[config.mk]
export PLATFORM = ihp-sg13g2
export DESIGN_NAME = ram_bist_flat
export DESIGN_NICKNAME = d
export VERILOG_FILES = /design/src/rtl/ram_bist_pkg.sv /design/src/rtl/ram_bist_if.sv /design/src/rtl/ram_bist_addr_gen.sv /design/src/rtl/ram_bist.sv /design/src/flat_wrapper.sv
export SDC_FILE = /design/constraint.sdc
export NUM_CORES = 1
export LEC_CHECK = 0
export ABC_AREA = 1
export BUFFER_PORTS_ARGS = -buffer_cell sg13g2_buf_2
export CORE_AREA = 24 24 97 100
export CTS_BUF_LIST = sg13g2_buf_8 sg13g2_buf_16
export DETAILED_ROUTE_END_ITERATION = 7
export DIE_AREA = 0 0 121 124
export MAX_ROUTING_LAYER = Metal4
export PLACE_DENSITY = 0.74
export SLEW_MARGIN = 20
export SYNTH_ARGS = -nofsm -noshare
export SYNTH_HDL_FRONTEND = slang
export SYNTH_SLANG_ARGS = --single-unit
[constraint.sdc]
create_clock -name clk -period 1.2 [get_ports clk]
set_input_delay 0 -clock clk [delete_from_list [all_inputs] [get_ports clk]]
set_output_delay 0 -clock clk [all_outputs]
set_load 0.01 [all_outputs]
[src/rtl/ram_bist_pkg.sv]
// rtl/ram_bist_pkg.sv - shared types and March C- element table for ram_bist
//
// Purpose: FSM state and phase enums, the element count, and the per-element
//          table (direction, read expectation, write value, write enable).
// Ports:   none (package).
package ram_bist_pkg;

   typedef enum logic [1:0] {
      ST_IDLE,
      ST_RUN,
      ST_DONE
   } state_t;

   typedef enum logic {
      PH_RD,
      PH_WR
   } phase_t;

   localparam int          NUM_ELEM  = 6;
   localparam logic [2:0]  LAST_ELEM = 3'(NUM_ELEM - 1);

   // Backgrounds are single bits replicated across the data width:
   // 0 selects B0 (all zeros), 1 selects B1 (all ones).
   typedef struct packed {
      logic desc;     // 1: walk 2^AW-1 down to 0
      logic has_rd;   // element starts each address with an RD cycle
      logic rd_bg;    // expected background on read
      logic wr_en;    // WR cycle actually writes
      logic wr_bg;    // background written
   } elem_cfg_t;

   function automatic elem_cfg_t elem_cfg(input logic [2:0] elem);
      elem_cfg_t cfg;
      cfg = '0;
      case (elem)
         3'd0: begin cfg.wr_en = 1'b1; cfg.wr_bg = 1'b0; end
         3'd1: begin cfg.has_rd = 1'b1; cfg.rd_bg = 1'b0; cfg.wr_en = 1'b1; cfg.wr_bg = 1'b1; end
         3'd2: begin cfg.has_rd = 1'b1; cfg.rd_bg = 1'b1; cfg.wr_en = 1'b1; cfg.wr_bg = 1'b0; end
         3'd3: begin cfg.desc = 1'b1; cfg.has_rd = 1'b1; cfg.rd_bg = 1'b0; cfg.wr_en = 1'b1; cfg.wr_bg = 1'b1; end
         3'd4: begin cfg.desc = 1'b1; cfg.has_rd = 1'b1; cfg.rd_bg = 1'b1; cfg.wr_en = 1'b1; cfg.wr_bg = 1'b0; end
         3'd5: begin cfg.has_rd = 1'b1; cfg.rd_bg = 1'b0; end
         default: cfg = '0;
      endcase
      return cfg;
   endfunction

endpackage

[src/rtl/ram_bist_if.sv]
// rtl/ram_bist_if.sv - RAM port bundle between the BIST engine and one RAM port
//
// Purpose: groups the single-port RAM access signals.
// Signals: ram_addr (AW), ram_data (DW), ram_we (1) driven by the initiator;
//          ram_q (DW) registered read data returned by the RAM.
// Modports: master (BIST engine side), slave (RAM side).
interface ram_bist_if #(
   parameter int AW = 6,
   parameter int DW = 8
) ();
   logic [AW-1:0] ram_addr;
   logic [DW-1:0] ram_data;
   logic          ram_we;
   logic [DW-1:0] ram_q;

   modport master (
      output ram_addr,
      output ram_data,
      output ram_we,
      input  ram_q
   );

   modport slave (
      input  ram_addr,
      input  ram_data,
      input  ram_we,
      output ram_q
   );
endinterface

[src/rtl/ram_bist_addr_gen.sv]
// rtl/ram_bist_addr_gen.sv - AW-bit up/down address counter for march sequencing
//
// Purpose: address counter with clear-to-zero, load-to-end (all ones) and a
//          terminal flag that depends on the current count direction.
// Ports:   clk, rst    clock, synchronous active-high reset
//          clr         load 0 (start of an ascending element)
//          load_end    load 2^AW-1 (start of a descending element)
//          en          step one address in the direction given by down
//          down        1: count down, 0: count up
//          addr        current address
//          term        last address of the walk in the current direction
module ram_bist_addr_gen #(
   parameter int AW = 6
) (
   input  logic          clk,
   input  logic          rst,
   input  logic          clr,
   input  logic          load_end,
   input  logic          en,
   input  logic          down,
   output logic [AW-1:0] addr,
   output logic          term
);

   always_ff @(posedge clk) begin
      if (rst || clr) begin
         addr <= '0;
      end else if (load_end) begin
         addr <= '1;
      end else if (en) begin
         addr <= down ? addr - AW'(1) : addr + AW'(1);
      end
   end

   assign term = down ? (addr == '0) : (addr == '1);

endmodule

[src/rtl/ram_bist.sv]
// rtl/ram_bist.sv - March C- built-in self-test engine for one RAM port
//
// Purpose: runs March C- (W0 up; R0W1 up; R1W0 up; R0W1 down; R1W0 down;
//          R0 up) on one port of a RAM with registered read data and
//          reports pass/fail. busy is the port-mux select.
// Ports:   clk, rst     clock, synchronous active-high reset
//          start        begin a test (accepted in IDLE or DONE)
//          ram          ram_bist_if.master: ram_addr, ram_data, ram_we, ram_q
//          busy         test running
//          done         test finished, held until next accepted start
//          fail         sticky mismatch flag
//          fail_addr    address of first mismatch
//          fail_elem    march element of first mismatch
//          fail_data    ram_q observed at first mismatch
// Config:  RAM_BIST_DIAG_EN enables first-mismatch capture on fail_addr,
//          fail_elem and fail_data; without it those ports read 0.
module ram_bist
   import ram_bist_pkg::*;
#(
   parameter int AW = 6,
   parameter int DW = 8
) (
   input  logic          clk,
   input  logic          rst,
   input  logic          start,
   ram_bist_if.master    ram,
   output logic          busy,
   output logic          done,
   output logic          fail,
   output logic [AW-1:0] fail_addr,
   output logic [2:0]    fail_elem,
   output logic [DW-1:0] fail_data
);

   state_t     state_q, state_n;
   phase_t     phase_q, phase_n;
   logic [2:0] elem_q, elem_n;
   logic       fail_q, fail_n;

   elem_cfg_t  cfg;
   elem_cfg_t  cfg_nx;

   logic          cnt_clr;
   logic          cnt_load_end;
   logic          cnt_en;
   logic [AW-1:0] cnt;
   logic          cnt_term;

   logic run;
   logic wr_ph;
   logic mismatch;
   logic accept;

   assign cfg    = elem_cfg(elem_q);
   assign cfg_nx = elem_cfg(elem_q + 3'd1);

   ram_bist_addr_gen #(.AW(AW)) u_addr_gen (
      .clk      (clk),
      .rst      (rst),
      .clr      (cnt_clr),
      .load_end (cnt_load_end),
      .en       (cnt_en),
      .down     (cfg.desc),
      .addr     (cnt),
      .term     (cnt_term)
   );

   assign run   = (state_q == ST_RUN);
   assign wr_ph = run && (phase_q == PH_WR);

   // ram_q was latched by the RAM on the RD edge and is held through the
   // following write, so it is stable for the whole WR/compare cycle.
   assign mismatch = wr_ph && cfg.has_rd && (ram.ram_q != {DW{cfg.rd_bg}});

   assign ram.ram_we   = wr_ph && cfg.wr_en;
   assign ram.ram_addr = run ? cnt : '0;
   assign ram.ram_data = (wr_ph && cfg.wr_en) ? {DW{cfg.wr_bg}} : '0;

   assign busy = run;
   assign done = (state_q == ST_DONE);
   assign fail = fail_q;

   always_ff @(posedge clk) begin
      if (rst) begin
         state_q <= ST_IDLE;
         phase_q <= PH_WR;
         elem_q  <= 3'd0;
         fail_q  <= 1'b0;
      end else begin
         state_q <= state_n;
         phase_q <= phase_n;
         elem_q  <= elem_n;
         fail_q  <= fail_n;
      end
   end

   always_comb begin
      state_n      = state_q;
      phase_n      = phase_q;
      elem_n       = elem_q;
      fail_n       = fail_q;
      cnt_clr      = 1'b0;
      cnt_load_end = 1'b0;
      cnt_en       = 1'b0;
      accept       = 1'b0;

      case (state_q)
         ST_IDLE, ST_DONE: begin
            if (start) begin
               accept  = 1'b1;
               state_n = ST_RUN;
               phase_n = PH_WR;     // element 0 is write-only
               elem_n  = 3'd0;
               fail_n  = 1'b0;
               cnt_clr = 1'b1;
            end
         end

         ST_RUN: begin
            if (mismatch) begin
               fail_n = 1'b1;
            end
            if (phase_q == PH_RD) begin
               phase_n = PH_WR;
            end else if (cnt_term) begin
               if (elem_q == LAST_ELEM) begin
                  state_n = ST_DONE;
               end else begin
                  // Next element starts on the very next cycle; the counter
                  // is preloaded to that element's first address.
                  elem_n  = elem_q + 3'd1;
                  phase_n = cfg_nx.has_rd ? PH_RD : PH_WR;
                  if (cfg_nx.desc) begin
                     cnt_load_end = 1'b1;
                  end else begin
                     cnt_clr = 1'b1;
                  end
               end
            end else begin
               cnt_en  = 1'b1;
               phase_n = cfg.has_rd ? PH_RD : PH_WR;
            end
         end

         default: begin
            state_n = ST_IDLE;
         end
      endcase
   end

`ifdef RAM_BIST_DIAG_EN
   logic [AW-1:0] fail_addr_q;
   logic [2:0]    fail_elem_q;
   logic [DW-1:0] fail_data_q;

   // Only the first mismatch of a run is kept: capture is gated by fail_q,
   // which is still low on the edge that first sets it.
   always_ff @(posedge clk) begin
      if (rst || accept) begin
         fail_addr_q <= '0;
         fail_elem_q <= 3'd0;
         fail_data_q <= '0;
      end else if (mismatch && !fail_q) begin
         fail_addr_q <= cnt;
         fail_elem_q <= elem_q;
         fail_data_q <= ram.ram_q;
      end
   end

   assign fail_addr = fail_addr_q;
   assign fail_elem = fail_elem_q;
   assign fail_data = fail_data_q;
`else
   assign fail_addr = '0;
   assign fail_elem = 3'd0;
   assign fail_data = '0;
`endif

endmodule

[src/flat_wrapper.sv]
// flat-port wrapper written by rule: the top's interface ports become plain ports
module ram_bist_flat import ram_bist_pkg::*;
#(
   parameter int AW = 6,
   parameter int DW = 8
)
  (clk, rst, start, busy, done, fail, fail_addr, fail_elem, fail_data, ram_ram_addr, ram_ram_data, ram_ram_we, ram_ram_q);
  ram_bist_if #(.AW(AW), .DW(DW)) ram_i ();
  input  logic clk;
  input  logic rst;
  input  logic start;
  output logic busy;
  output logic done;
  output logic fail;
  output logic [AW-1:0] fail_addr;
  output logic [2:0] fail_elem;
  output logic [DW-1:0] fail_data;
  output wire logic [$bits(ram_i.ram_addr)-1:0] ram_ram_addr;
  output wire logic [$bits(ram_i.ram_data)-1:0] ram_ram_data;
  output wire logic [$bits(ram_i.ram_we)-1:0] ram_ram_we;
  input wire logic [$bits(ram_i.ram_q)-1:0] ram_ram_q;
  assign ram_ram_addr = ram_i.ram_addr;
  assign ram_ram_data = ram_i.ram_data;
  assign ram_ram_we = ram_i.ram_we;
  assign ram_i.ram_q = ram_ram_q;
  ram_bist #(.AW(AW), .DW(DW)) u_core (.clk(clk), .rst(rst), .start(start), .ram(ram_i), .busy(busy), .done(done), .fail(fail), .fail_addr(fail_addr), .fail_elem(fail_elem), .fail_data(fail_data));
endmodule
==> results of run 1 <==
-- layer usage --
layer	track usage, %	wire, um
Metal4	0	210
Metal5	-	0
Metal2	10.4	2430
Metal3	6.80	2260
-- metrics by stage --
stage          std cells  cell area (um^2)
3_5_place_dp         235              2470
2_1_floorplan        209              2250
3_3_place_gp         235              2470
5_1_grt              246              2650
4_1_cts              239              2560
6_report             246              2650
-- what timing repair did --
action	CTS	global route
gates resized for setup	6	10
setup buffers	0	7
hold buffers	0	0
pin swaps	4	7
setup endpoints to repair	2	21
-- power by group through the flow --
stage	clock, mW	combinational (mW)	sequential, mW
detailed placement	0	0.175	0.621
CTS	0.305	0.177	0.617
floorplan	0	0.125	0.621
global route	0.324	0.213	0.619
global placement	0	0.175	0.621
finish	0.299	0.188	0.617
-- registers in the layout (all words and copies together), names as in the netlist --
| signal | cells |
|---|---|
| u_core.u_addr_gen.addr | 6 |
| u_core.phase_q | 1 |
| u_core.elem_q | 3 |
| u_core.fail | 1 |
| u_core.state_q | 2 |
-- cell families (layout without fill, tap and decap cells) --
group / after synthesis / in the layout / synth area share, %
flip-flops: 13 / 13 / 31.2
XOR/XNOR: 5 / 5 / 3.55
AO/OA/AOI/OAI: 34 / 34 / 15.3
AND/OR/NAND/NOR: 72 / 72 / 31.0
buffers and inverters: 55 / 92 / 18.3
other: 2 / 30 / 0.710
-- layout make-up --
type	instances	area [um^2]	area share, %
clock buffer	3	70.8	2.67
clock inverter	1	5.44	0.205
inverter	30	181	6.84
multi-input combinational	111	1060	39.9
sequential	13	642	24.2
tie	30	218	8.20
timing repair buffer	58	477	18.0
-- worst paths after layout --
check | endpoint | slack [ns] | depth (start not counted)
worst max-delay path | u_core.elem_q[0]$_SDFFE_PP0P_ | -0.005 | 14
worst min register to register | u_core.state_q[1]$_SDFFE_PP0P_ | 0.33 | 2
worst max register to register | u_core.elem_q[0]$_SDFFE_PP0P_ | -0.005 | 14
worst min-delay path | u_core.elem_q[2]$_SDFFE_PP0P_ | 0.03 | 2
-- synth_stat cells (4+ instances only) --
library cell   n  share of area [%]
inv_2          4                1.4
nor2_1        21                7.5
nor3_1         4                1.8
nor4_1         4                2.1
xnor2_1        4                2.8
inv_1         25                6.7
nand2_2        6                3.2
nand3_1        9                4.0
a21oi_1       21                9.3
o21ai_1       12                5.3
dfrbpq_1      13                 31
nand2_1       15                5.3
buf_1         24                8.5
==> flow_summary.json, run 1 <==
{
  "cts_buffers": 3,
  "startpoint_type": "flip-flop",
  "maxSlewHeadroom_pct": 89.7,
  "syn_area_mm2": 0.00204,
  "cts.reportedPaths.clkPinSlew_ns": 0.03,
  "hpwlAfterDp_um": 3940,
  "path_buf_inv": 5,
  "post-route-util_pct": 50.7,
  "die-height_um": 124,
  "drtAntennaViolNets": 0,
  "final.setup.tns_ns": -0.00464,
  "core_mm2": 0.00524,
  "slew_viol_final": 0,
  "drv_cap": 0,
  "end_kind": "flip-flop",
  "final_cell_mix": "buf_2 (31), buf_1 (27), inv_1 (23)",
  "yosysWarnings": 1,
  "power.net_switching_uw": 241,
  "tap_cells": 0,
  "path_class": "reg2reg",
  "sw_frac_of_total_pct": 21.8,
  "ys_seq_area_share_pct": 31.2,
  "finalCriticalPeriod_ns": 1.20,
  "grt_pass1_vias": 1219,
  "diodes": 0,
  "post-route-period-util_pct": 100,
  "ir_drop_v": 0.00292,
  "first_pass_iters": 4,
  "num-fill-cells": 320,
  "ctsRootBufferMaster": "buf_8",
  "finalSetupViolCount": 1,
  "whs_ns": 0.0340,
  "setup_ws_ns": -0.00464,
  "die_area_mm2": 0.0150,
  "slowest_delay_ns": 0.20,
  "pwr-share-clk_pct": 27.1,
  "cp_cell_sequence": "inv_4 > nand3_1 > nand2_2 > nand2_2 > inv_2 > nand3_1 > nand2_2 > nor2_2 > inv_2 > nand2_2 > inv_2 > nand2_2 > buf_1 > and3_1",
  "clock_path_buffers": 2,
  "initial_core_util_pct": 39.0,
  "syn2layout_area_growth_pct": 29.9,
  "io_buffers": 28,
  "drc": 0,
  "tightestPinTransition_ns": 0.257,
  "cts_sinks": 13,
  "rsz0062_at_grt": "yes",
  "outcome": "finished with violations",
  "synth-main-ff-cell": "dfrbpq_1",
  "io_pins": 46,
  "globalplace.congestion": 0.694,
  "die_w_um": 121,
  "p_int_uw": 864,
  "grt_antenna_before_repair": 0,
  "failed_checks": "negative setup slack",
  "cts_tree": "done",
  "grt_pass1_wl_um": 7260,
  "final_common_cell": "buf_2",
  "crit_fanout": 4,
  "track_usage_pct": 5.82,
  "arrival_ns": 1.22,
  "max_freq_mhz": 830,
  "fin_worst_skew_ns": 0.000484,
  "avgRoutedWirePerCell_um": 20.0,
  "fanout_violations": 0,
  "finalHoldViolations": 0,
  "hold_start": "rst",
  "grt_max_degree": 9,
  "viasPerCell": 5.09,
  "postSynthCellCount": 181,
  "grt_overflow_total": 0,
  "preCtsSetupSlack_ns": 0.0153,
  "reg2reg_from": "u_core.elem_q[2]$_SDFFE_PP0P_",
  "p_leak_nw": 174,
  "syn_area_per_cell_um2": 11.3,
  "setup.worst_path.start": "u_core.elem_q[2]$_SDFFE_PP0P_",
  "path_delay_family": "simple AND/OR/NAND/NOR gates",
  "power_mw": 1.10,
  "synth_cell_types": 27,
  "wl_um": 4910,
  "synth-seq-cells": 13,
  "cp_slowest_cell": "dfrbpq_2",
  "vias": 1252,
  "pwr-share-seq_pct": 55.9,
  "required_ns": 1.21,
  "clock_latency_ns": 0.13,
  "final_nets": 258,
  "combinationalPowerShare_pct": 17.0,
  "drt_iter0_drc": 115,
  "htreeDepth": 1,
  "crit_path_frequent_cell": "nand2_2",
  "drive_gt1_share_pct": 26.0,
  "hp-class": "in2reg",
  "p_per_area_mw_per_mm2": 416,
  "fp-row-count": 19
}
Note: power is estimated with default switching activity, not from simulation.
==> run 2: changes to the inputs <==
--- a/config.mk
+++ b/config.mk
@@ -5,14 +5,13 @@
 export SDC_FILE = /design/constraint.sdc
 export NUM_CORES = 1
 export LEC_CHECK = 0
-export ABC_AREA = 1
 export BUFFER_PORTS_ARGS = -buffer_cell sg13g2_buf_2
-export CORE_AREA = 24 24 97 100
+export CORE_AREA = 24 24 95 98
 export CTS_BUF_LIST = sg13g2_buf_8 sg13g2_buf_16
 export DETAILED_ROUTE_END_ITERATION = 7
-export DIE_AREA = 0 0 121 124
+export DIE_AREA = 0 0 119 122
 export MAX_ROUTING_LAYER = Metal4
-export PLACE_DENSITY = 0.74
+export PLACE_DENSITY = 0.67
 export SLEW_MARGIN = 20
 export SYNTH_ARGS = -nofsm -noshare
 export SYNTH_HDL_FRONTEND = slang
==> run 2 against run 1 <==
The flow still finishes with violations (negative setup slack). Largest power group unchanged. Power shrank 10%. Fmax shrank 2.7%. Final cell count shrank 12%. Critical path type unchanged.
==> flow_summary.json, run 2 <==
{
  "ys_seq_area_share_pct": 32.7,
  "die_area_mm2": 0.0145,
  "failed_checks": "negative setup slack",
  "final_nets": 229,
  "vias": 1138,
  "tightestPinTransition_ns": 0.230,
  "finalSetupViolCount": 6,
  "drt_iter0_drc": 74,
  "final_area_mm2": 0.00258,
  "die_w_um": 119,
  "finalHoldViolations": 0,
  "preCtsSetupSlack_ns": -0.0528,
  "setup.worst_path.start": "u_core.u_addr_gen.addr[3]$_SDFFE_PP0P_",
  "synthXorXnorAreaFrac_pct": 3.72,
  "die-height_um": 122,
  "tap_cells": 0,
  "synth_top_area_cell": "dfrbpq_1",
  "reg2reg_from": "u_core.u_addr_gen.addr[3]$_SDFFE_PP0P_",
  "ir_drop_v": 0.00319,
  "end_kind": "flip-flop",
  "syn2layout_area_growth_pct": 32.4,
  "required_ns": 1.19,
  "top_register": "u_core.u_addr_gen.addr",
  "grt_pass1_wl_um": 7210,
  "post-route-util_pct": 53.8,
  "postPlaceCellArea_mm2": 0.00238,
  "p_leak_nw": 147,
  "first_pass_iters": 4,
  "drc": 0,
  "yosys-top-cells-count": "buf_1 (26), nor2_1 (15), a21oi_1 (14)",
  "grt_overflow_total": 0,
  "hold_start": "start",
  "cts_tree": "done",
  "wl_metal3_um": 2040,
  "p_per_area_mw_per_mm2": 384,
  "setup_ws_ns": -0.0383,
  "drv_cap": 0,
  "grt_max_degree": 9,
  "synth.most_common_cell": "buf_1",
  "synth_top_area_share_pct": 32.7,
  "synth_comb_area_leader": "simple AND/OR/NAND/NOR gates",
  "final.setup.tns_ns": -0.0923,
  "hpwlAfterDp_um": 3980,
  "arrival_ns": 1.23,
  "viasPerCell": 5.24,
  "io_buffers": 28,
  "ctsRootBufferMaster": "buf_8",
  "final_cell_mix": "buf_2 (31), buf_1 (30), tielo (17)",
  "synth-seq-cells": 13,
  "reg2reg_depth": 6,
  "slew_viol_final": 0,
  "top_regs": "u_core.u_addr_gen.addr (6), u_core.elem_q (3), u_core.state_q (2)",
  "clock_path_buffers": 2,
  "hp-class": "in2reg",
  "drtAntennaViolNets": 0,
  "cts.reportedPaths.clkPinSlew_ns": 0.03,
  "diodes": 0,
  "synth-compound-area-share_pct": 13.3,
  "drive_gt1_share_pct": 23.0,
  "largest_reg_flops": 6,
  "max_freq_mhz": 808,
  "fp-row-count": 18,
  "synth-main-ff-cell": "dfrbpq_1",
  "fin_worst_skew_ns": 0.000319,
  "rsz0062_at_grt": "yes",
  "cts_sinks": 13,
  "maxSlewHeadroom_pct": 90.8,
  "htreeDepth": 1,
  "initial_core_util_pct": 40.6,
  "startpoint_type": "flip-flop",
  "postSynthCellCount": 152,
  "syn_area_per_cell_um2": 12.8,
  "wl_metal4_um": 94,
  "final_common_cell": "buf_2",
  "yosysWarnings": 1,
  "num-fill-cells": 301,
  "syn_area_mm2": 0.00195,
  "synth_mux_area_share_pct": 4.84,
  "whs_path_depth": 4,
  "synth_top_cells_by_area": "dfrbpq_1 (33%), buf_1 (9.7%), a21oi_1 (6.5%)",
  "cts_buffers": 3,
  "fanout_violations": 0,
  "grt_pass1_vias": 1140,
  "yosys.area_share.simple_pct": 31.1,
  "crit_fanout": 4,
  "wl_um": 4860,
  "avgRoutedWirePerCell_um": 22.4,
  "core_mm2": 0.00480,
  "wl_metal2_um": 2720,
  "finalCriticalPeriod_ns": 1.24,
  "outcome": "finished with violations",
  "clock_latency_ns": 0.13,
  "io_pins": 46,
  "globalplace.congestion": 0.656,
  "track_usage_pct": 6.45,
  "post-route-period-util_pct": 103,
  "synth_cell_types": 32,
  "path_class": "reg2reg",
  "power_uw": 991,
  "grt_antenna_before_repair": 0
}
run 2: cell type report:
cell class	instances	area (um^2)	area share (%)
multi-input combinational	102	1080	41.8
sequential	13	642	24.9
timing repair buffer	63	539	20.9
clock buffer	3	70.8	2.74
inverter	5	27.2	1.05
tie	30	218	8.43
clock inverter	1	5.44	0.211
run 2: cells by family after synthesis:
family                    after synthesis
xor gates and xnor gates                5
muxes                                   5
DFF                                    13
and+or+nand+nor                        66
AOI/OAI and AO/OA                      26
buffers and inverters                  35
other                                   2
run 2: path summary, 6_finish.rpt:
kind                            slack, ns                                endpoint
worst max-delay path                -0.04  u_core.u_addr_gen.addr[3]$_SDFFE_PP0P_
worst min-delay path                 0.13          u_core.state_q[1]$_SDFFE_PP0P_
worst max register to register      -0.04  u_core.u_addr_gen.addr[3]$_SDFFE_PP0P_
worst min register to register       0.29                u_core.fail$_SDFFE_PP0P_
run 2: metrics by stage:
step / hold WS, ns / cells
after global placement: 0.130 / 207
after CTS: 0.118 / 213
after global routing: 0.156 / 217
after detailed placement: 0.134 / 207
final: 0.129 / 217
after floorplan: 0.0527 / 180
run 2: critical path: stages (launching register included):
cell	delay [ns]
dfrbpq_2	0.19
or4_1	0.23
or3_1	0.15
mux2_2	0.16
and2_2	0.11
mux2_1	0.13
a221oi_1	0.13
run 2: repair_timing:
item                                    CTS  global route
pin swaps                                 4             4
endpoints found under the setup margin    5            17
hold endpoints to repair                  1             0
gates resized for setup                   6             8
hold buffers                              1             0
setup buffers                             2             4
run 2: layer usage:
layer	part of all wire (%)	GRT usage (%)	vias to the layer above
Metal1	-	-	604
Metal4	1.9	0	0
Metal5	0	-	-
Metal3	42	6.64	18
Metal2	56	12.6	516
run 2: report_power, final:
part           internal (mW)  total (mW)  switching (mW)
Clock                  0.187       0.299           0.112
Sequential             0.588       0.592         0.00313
Combinational         0.0376       0.101          0.0630
